[src/rtl/shift_in8_pkg.sv]
`default_nettype none
// ============================================================================
//  Module      : shift_in8_pkg
//  Description : Shared constants for the shift_in8 serial-to-parallel
//                byte collector and its shift register.
//  Revision    : 1.0 - initial release
// ============================================================================
package shift_in8_pkg;

    // Width of one collected byte.
    localparam int BYTE_W = 8;

    // Width of the bit counter (0..BYTE_W-1).
    localparam int CNT_W  = 3;

endpackage : shift_in8_pkg
`default_nettype wire

[src/rtl/shift_reg8.sv]
`default_nettype none
// ============================================================================
//  Module      : shift_reg8
//  Description : 8-bit shift register with enable, run-time direction select
//                and synchronous clear.
//  Ports       : clk         - clock, rising edge
//                rst         - synchronous active-high reset
//                i_clr       - synchronous clear (same effect as rst)
//                i_en        - shift enable, one bit accepted per cycle
//                i_msb_first - 1: shift left, new bit enters bit 0
//                              0: shift right, new bit enters bit 7
//                i_bit       - serial bit shifted in when i_en=1
//                o_shifted   - value the register holds after this
//                              cycle's shift, including i_bit
//  Revision    : 1.0 - initial release
// ============================================================================
module shift_reg8
    import shift_in8_pkg::*;
(
    input  logic              clk,
    input  logic              rst,
    input  logic              i_clr,
    input  logic              i_en,
    input  logic              i_msb_first,
    input  logic              i_bit,
    output logic [BYTE_W-1:0] o_shifted
);

    logic [BYTE_W-1:0] r_sr;
    logic [BYTE_W-1:0] w_shifted;

    // The shifted value is exported so the caller can capture a completed
    // byte on the same edge that accepts its last bit.
    always_comb begin
        w_shifted = r_sr;
        if (i_msb_first) begin
            w_shifted = {r_sr[BYTE_W-2:0], i_bit};
        end else begin
            w_shifted = {i_bit, r_sr[BYTE_W-1:1]};
        end
    end

    always_ff @(posedge clk) begin
        if (rst || i_clr) begin
            r_sr <= '0;
        end else if (i_en) begin
            r_sr <= w_shifted;
        end
    end

    assign o_shifted = w_shifted;

endmodule : shift_reg8
`default_nettype wire

[src/rtl/shift_in8.sv]
`default_nettype none
// ============================================================================
//  Module      : shift_in8
//  Description : Serial-to-parallel byte collector with a one-byte holding
//                register, valid/ready output handshake, sticky overrun flag
//                and an "any bit set" flag from an 8-way OR gate.
//  Ports       : clk       - clock, rising edge
//                reset     - synchronous active-high reset
//                sin       - serial data bit
//                sin_en    - bit strobe
//                clear     - synchronous abort of partial byte, clears overrun
//                out       - holding register (completed byte)
//                out_valid - holding register has an unconsumed byte
//                out_ready - consumer accepts out when out_valid & out_ready
//                overrun   - sticky: a completed byte was dropped
//                nonzero   - OR of all bits of out (combinational)
//  Revision    : 1.0 - initial release
// ============================================================================
module shift_in8
    import shift_in8_pkg::*;
#(
    parameter bit MSB_FIRST = 1'b1
)
(
    input  logic              clk,
    input  logic              reset,
    input  logic              sin,
    input  logic              sin_en,
    input  logic              clear,
    output logic [BYTE_W-1:0] out,
    output logic              out_valid,
    input  logic              out_ready,
    output logic              overrun,
    output logic              nonzero
);

    localparam logic [CNT_W-1:0] C_LAST_BIT = CNT_W'(BYTE_W - 1);

    logic [CNT_W-1:0]  r_cnt;
    logic [BYTE_W-1:0] r_out;
    logic              r_out_valid;
    logic              r_overrun;

    logic [BYTE_W-1:0] w_byte;
    logic              w_shift;
    logic              w_complete;
    logic              w_handshake;
    wire               w_nonzero;

    // clear outranks sin_en, so a strobe in a clear cycle is discarded.
    assign w_shift     = sin_en & ~clear;
    assign w_complete  = w_shift & (r_cnt == C_LAST_BIT);
    assign w_handshake = r_out_valid & out_ready;

    shift_reg8 u_shift_reg8 (
        .clk         (clk),
        .rst         (reset),
        .i_clr       (clear),
        .i_en        (w_shift),
        .i_msb_first (MSB_FIRST),
        .i_bit       (sin),
        .o_shifted   (w_byte)
    );

    // Bit counter wraps naturally from 7 to 0 on byte completion.
    always_ff @(posedge clk) begin
        if (reset || clear) begin
            r_cnt <= '0;
        end else if (w_shift) begin
            r_cnt <= r_cnt + CNT_W'(1);
        end
    end

    // Holding register and valid flag. The handshake is independent of
    // clear; a completion coinciding with a handshake reloads without a
    // bubble in out_valid.
    always_ff @(posedge clk) begin
        if (reset) begin
            r_out       <= '0;
            r_out_valid <= 1'b0;
        end else if (w_complete && (!r_out_valid || w_handshake)) begin
            r_out       <= w_byte;
            r_out_valid <= 1'b1;
        end else if (w_handshake) begin
            r_out_valid <= 1'b0;
        end
    end

    always_ff @(posedge clk) begin
        if (reset || clear) begin
            r_overrun <= 1'b0;
        end else if (w_complete && r_out_valid && !w_handshake) begin
            r_overrun <= 1'b1;
        end
    end

    // Any-bit-set flag from the downstream 8-way OR gate.
    or u_or8 (w_nonzero, r_out[0], r_out[1], r_out[2], r_out[3],
                         r_out[4], r_out[5], r_out[6], r_out[7]);

    assign out       = r_out;
    assign out_valid = r_out_valid;
    assign overrun   = r_overrun;
    assign nonzero   = w_nonzero;

endmodule : shift_in8
`default_nettype wire

[config.mk]
export PLATFORM = ihp-sg13g2
export DESIGN_NAME = shift_in8
export DESIGN_NICKNAME = d
export VERILOG_FILES = /design/src/rtl/shift_in8_pkg.sv /design/src/rtl/shift_reg8.sv /design/src/rtl/shift_in8.sv
export SDC_FILE = /design/constraint.sdc
export NUM_CORES = 1
export LEC_CHECK = 0
export ABC_AREA = 1
export BUFFER_PORTS_ARGS = -buffer_cell sg13g2_buf_2
export CAP_MARGIN = 10
export CORE_MARGIN = 25
export CORE_UTILIZATION = 35
export DETAILED_ROUTE_END_ITERATION = 16
export PLACE_DENSITY = 0.53
export RECOVER_POWER = 50
export SYNTH_ARGS = -nofsm -noshare
export SYNTH_HDL_FRONTEND = slang
export SYNTH_SLANG_ARGS = --single-unit
[constraint.sdc]
create_clock -name clk -period 1.7 [get_ports clk]
set_clock_uncertainty 0.15 [all_clocks]
set_input_delay 0.255 -clock clk [delete_from_list [all_inputs] [get_ports clk]]
set_output_delay 0.255 -clock clk [all_outputs]
set_load 0.02 [all_outputs]
==> out/qor.csv, run 1 <==
metric,value,unit
ys_ff_latch,20,
synth.area.mux_share,0,
gp_congestion,0.484,
n_fill_cell,314,
tightest_slew,0.286,ns
cts_max_path_buffers,2,
dieWidth,122,um
power_density,413,nW/um^2
critPathMaxFanout,8,
ioPinCount,17,
synthXorXnorAreaFrac,0,
die_h,122,um
grt_pass1_vias,813,
synth_area,1820,um^2
vias,773,
vdd_ir_drop_max,2.12,mV
grt.overflow.total,0,
rsz0062_at_grt,no,
startpoint,sin_en,
maxCapViolCount,0,
cts_hold_buf,0,
p_leak,176,nW
clock_latency,0.18,ns
clock-root-buffer,buf_4,
clock-sinks,20,
status,"complete, no violations",
drtPass1Iterations,4,
wirelength,3010,um
antenna_cells,0,
finalWorstSetupSlack,0.448,ns
crit_path_end_kind,register,
postRouteAntennaNets,0,
finalHoldViolations,0,
reg2reg_slack,0.67,ns
cp_cell_sequence,buf_1 -> inv_1 -> nor2_1 -> nand3_1 -> buf_1 -> nand2b_2 -> nor2b_2,
num_rows,18,
r2r_end,out[6],
drive_gt1_frac,0.215,
min_path_type,in -> reg,
first_iter_violations,35,
slew_headroom,0.886,
fp.dieArea,14900,um^2
nNetsFinal,157,
max_freq,0.799,GHz
r2r_start,r_cnt[0],
fin_crit_sh,0.736,
synthDistinctLibCells,22,
antenna_found_initial,0,
synth_comb_area_leader,simple AND/OR/NAND/NOR gates,
fin_setup_tns,0,ns
critPathSlowestCell,nor2_1,
crit_path_frequent_cell,buf_1,
worstPathRequired,1.62,ns
initial_core_util,0.374,
crit_arrival,1.17,ns
wl_metal4,71,um
crit_path_end,out[6],
post_synth.cell_area_avg,17.0,um^2
metal2Wirelength,1680,um
cts_tree,built,
critPathKind,in -> reg,
grt_use_total,0.0323,
drv_fanout,0,
yosysSeqAreaShare,0.539,
synth_compound_area_frac,0.0848,
r2r_cells,6,
final_cell_mix,"dfrbpq_1, tiehi, inv_1",
synth_simple_gate_area_frac,0.290,
drc,0,
syn2layout_area_growth,17.4,%
hpwl,2470,um
dp_slack,0.462,ns
post_drt_wl_per_cell,20.2,um
ctsResizeCount,0,
cts_setup_buffers,0,
taps,0,
yosysWarnings,1,
wl_metal3,1260,um
grt_max_degree,9,
grt_first_pass_wirelength,5000,um
cts_buffers,5,
cp-start-kind,input port,
slew_violations,0,
cts.clk_slew.worst_paths,0.04,ns
finalSetupViolations,0,
port_buffers,16,
cp_slowest_stage_delay,0.26,ns
netlist_instances,107,
core,4870,um^2
routed_via_density,5.19,
htreeDepth,2,
period_minus_slack,1.25,ns
## area by class of cell
type                            count  area (um^2)  share of cell area
Inverter                           15         81.6              0.0383
Clock buffer                        5         72.6              0.0340
Timing Repair Buffer               22          176              0.0825
Sequential cell                    20          980               0.459
Multi-Input combinational cell     67          679               0.318
Tie cell                           20          145              0.0680
## layer usage
layer | vias up | global-route usage | share of wire
Metal1 | 427 | - | -
Metal2 | 330 | 0.0846 | 0.56
Metal3 | 16 | 0.0487 | 0.42
Metal4 | 0 | 0 | 0.024
Metal5 | - | 0 | 0
## critical path: cells and delay by family
family	cells	cell delay, ns
buffers and inverters	3	0.35
AND/OR/NAND/NOR	4	0.57
## cells by family after synthesis
logic type | count (synthesis)
AO/OA/AOI/OAI | 17
buffers and inverters | 19
other | 1
AND/OR/NAND/NOR | 50
flip-flops | 20
## how the worst min path moves through the flow
stage,startpoint,end,depth (start not counted)
global route,reset,out_valid,2
floorplan,u_shift_reg8.r_sr[6],u_shift_reg8.r_sr[6],2
detailed placement,u_shift_reg8.r_sr[6],u_shift_reg8.r_sr[6],2
global placement,overrun,overrun,2
CTS,reset,out_valid,2
finish,reset,out_valid,2
## per-stage QoR
stage | hold slack [ns] | utilization | cells | power, mW | instance area [um^2]
finish | 0.0570 | 0.438 | 149 | 0.881 | 2130
detailed placement | 0.144 | 0.430 | 144 | 0.684 | 2090
global placement | 0.141 | 0.430 | 144 | 0.683 | 2090
CTS | 0.0505 | 0.444 | 149 | 0.894 | 2160
floorplan | 0.119 | - | 126 | 0.674 | 1960
global route | 0.0467 | 0.438 | 149 | 0.917 | 2130
## synthesized netlist by cell type
cell      count  share of area
nor2b_2       9          0.063
buf_1         1         0.0040
nor2_2        2          0.012
buf_2         1         0.0050
nand3_1       1         0.0050
tiehi         1         0.0040
nor4_1        2          0.012
buf_8         1          0.013
o21ai_1       8          0.040
inv_8         1          0.010
a21oi_1       9          0.045
nand2b_2      8          0.064
and2_1        1         0.0050
nor2_1        3          0.012
dfrbpq_1     20           0.54
buf_4         1         0.0080
nand4_1       8          0.048
nor3_1        2          0.010
nand2_1      12          0.048
nor2b_1       1         0.0050
nand3b_1      1         0.0070
inv_1        14          0.042
## state kept, by name, indices dropped and copies added, names as in the netlist
| register | cells |
|---|---|
| out_valid | 1 |
| out | 8 |
| overrun | 1 |
| r_cnt | 3 |
| u_shift_reg8.r_sr | 7 |
## power by group
group | internal (mW) | switching, mW | total, mW
logic | 0.00803 | 0.0226 | 0.0306
clock network | 0.108 | 0.0987 | 0.207
registers | 0.642 | 0.00203 | 0.644
total | 0.758 | 0.123 | 0.881
Power figures use the tool's default switching activity.
==> run 2: changes to the inputs <==
ABC_AREA = 0   (was 1)
PLACE_DENSITY = 0.56   (was 0.53)
clock period = 1.1 ns   (was 1.7 ns; I/O delays follow)
==> run 2 against run 1 <==
Compared with the run above: sequential cell count did not move; sequential share of layout area grew 0.86 points; wire length down 11%; largest power group unchanged; highest routed layer is now Metal3; combinational power is 52% higher; final cell count down 6.7%; via count is 14% lower.
==> out/qor.csv, run 2 <==
metric,value,unit,change
critPathMaxFanout,8,,unchanged
synth_simple_gate_area_frac,0.231,,was 0.290
largest_register_ffs,8,,unchanged
ys_top_cells_by_area,"dfrbpq_1, nor2b_1, mux2_1",,"was dfrbpq_1, nand2b_2, nor2b_2"
antenna_cells,0,,unchanged
drc,0,,unchanged
synth_compound_area_frac,0.0476,,was 0.0848
initial_core_util,0.365,,was 0.374
vdd_ir_drop_max,2.18,mV,was 2.12 mV
n_fill_cell,301,,was 314
postRouteAntennaNets,0,,unchanged
port_buffers,16,,unchanged
finalSetupViolations,0,,unchanged
synthDistinctLibCells,19,,was 22
hold_ws,0.0248,ns,was 0.0570 ns
routed_via_density,4.80,,was 5.19
power_density,602,nW/um^2,was 413 nW/um^2
r2r_cells,3,,was 6
maxCapViolCount,0,,unchanged
fp.dieArea,14400,um^2,was 14900 um^2
drtPass1Iterations,3,,was 4
gp_congestion,0.517,,was 0.484
core,4700,um^2,was 4870 um^2
period_minus_slack,1.07,ns,
slew_violations,0,,unchanged
cts.clk_slew.worst_paths,0.06,ns,was 0.04 ns
cts_tree,built,,unchanged
slew_headroom,0.943,,was 0.886
multi_input_area,688,um^2,was 679 um^2
critPathKind,in -> reg,,unchanged
ioPinCount,17,,unchanged
synthTopCellsByCount,"dfrbpq_1, nor2b_1, a21oi_1, nand2_1",,"was dfrbpq_1, inv_1, nand2_1"
grt_pass1_vias,706,,was 813
synth.most_common_cell,dfrbpq_1,,unchanged
netlist_instances,92,,was 107
cts_max_path_buffers,2,,unchanged
post_drt_wl_per_cell,19.2,um,was 20.2 um
status,"complete, no violations",,unchanged
nNetsFinal,147,,was 157
syn2layout_area_growth,23.1,%,was 17.4%
final-seq-area,987,um^2,was 980 um^2
ys_ff_latch,20,,unchanged
fin_crit_sh,0.969,,
ys_dominant_reg_cell,dfrbpq_1,,unchanged
final_cell_mix,"tiehi, nor2b_1, buf_1, dfrbpq_1, buf_2",,"was dfrbpq_1, tiehi, inv_1"
p_leak,167,nW,was 176 nW
synth.area.mux_share,0.0847,,was 0
fin_setup_tns,0,ns,unchanged
grt.overflow.total,0,,unchanged
netlist.area_leader.share,0.571,,was 0.539
htreeDepth,2,,unchanged
finalHoldViolations,0,,unchanged
crit_arrival,0.99,ns,was 1.17 ns
synthXorXnorAreaFrac,0.0254,,was 0
synth_area,1710,um^2,was 1820 um^2
tightest_slew,0.144,ns,was 0.286 ns
clock-sinks,20,,unchanged
taps,0,,unchanged
worstHoldPathCells,4,,was 2
worstPathRequired,1.02,ns,was 1.62 ns
antenna_found_initial,0,,unchanged
crit_path_end_kind,register,,unchanged
cp-start-kind,input port,,unchanged
finalWorstSetupSlack,0.0342,ns,was 0.448 ns
layout_commonest_cell,tiehi,,
cts_buffers,5,,unchanged
yosysSeqAreaShare,0.571,,was 0.539
dp_slack,-0.0203,ns,was 0.462 ns
clock-root-buffer,buf_2,,was buf_4
num_rows,18,,unchanged
drv_fanout,0,,unchanged
die_h,120,um,was 122 um
power.total,1.27,mW,was 0.881 mW
clock_latency,0.19,ns,was 0.18 ns
wirelength,2670,um,was 3010 um
grt_max_degree,9,,unchanged
synth_comb_area_leader,simple AND/OR/NAND/NOR gates,,unchanged
grt_use_total,0.0281,,was 0.0323
yosysWarnings,1,,unchanged
min_path_type,in -> reg,,unchanged
first_iter_violations,30,,was 35
dieWidth,120,um,was 122 um
yosysTopAreaCell,dfrbpq_1,,unchanged
post_synth.cell_area_avg,18.6,um^2,was 17.0 um^2
max_freq,0.938,GHz,
drive_gt1_frac,0.165,,was 0.215
rsz0062_at_grt,yes,,was no
hpwl,2070,um,was 2470 um
vias,667,,was 773
grt_first_pass_wirelength,4180,um,was 5000 um
[run 2: cell families (layout without fill, tap and decap cells)]
group                     count (synthesis)  count (layout)
DFF                                      20              20
other                                     1              20
xor gates and xnor gates                  3               3
AOI/OAI and AO/OA                         9               9
and+or+nand+nor                          45              45
muxes                                     8               8
buffers and inverters                     6              34
[run 2: report_power, final]
group          internal (mW)  switching, mW
sequential             0.982        0.00170
clock                 0.0904          0.148
combinational         0.0207         0.0259
total                   1.09          0.176
[run 2: cell type report]
class / instances / share of cell area
multi-input cells: 65 / 0.326
tie cells: 20 / 0.0688
repair buffers: 28 / 0.113
flip-flops and latches: 20 / 0.468
clock buffers: 5 / 0.0215
inverters: 1 / 0.00258
[run 2: path summary, 6_finish.rpt]
path	startpoint	to	slack, ns
hold / removal	out_ready	out_valid	0.02
hold reg to reg	overrun	overrun	0.14
setup / recovery	reset	u_shift_reg8.r_sr[6]	0.03
setup reg to reg	r_cnt[0]	out[7]	0.08
[run 2: what timing repair did]
action | 4_1_cts | 5_1_grt
endpoints found under the setup margin | 2 | 1
pin swaps | 0 | 1
setup buffers | 0 | 2
hold buffers | 2 | 0
hold endpoints to repair | 2 | 0
resized for setup | 2 | 5
[run 2: through the flow]
step | cell area, um^2 | util | cells
floorplan | 1850 | - | 111
global placement | 2000 | 0.426 | 130
detailed placement | 2000 | 0.426 | 130
CTS | 2090 | 0.444 | 137
global route | 2110 | 0.449 | 139
finish | 2110 | 0.449 | 139
[run 2: worst max-delay path: stages]
cell and delay [ns]:
dlygate4sd3_1 0.36, buf_1 0.11, or2_1 0.15, buf_2 0.13
a21oi_1 0.08
[run 2: routing by layer]
metal / up-vias / share of wire / track usage / routed length (um)
Metal5: - / 0 / 0 / 0
Metal4: 0 / 0 / 0 / 0
Metal3: 0 / 0.44 / 0.0444 / 1180
Metal2: 279 / 0.56 / 0.0713 / 1490
Metal1: 388 / - / - / -
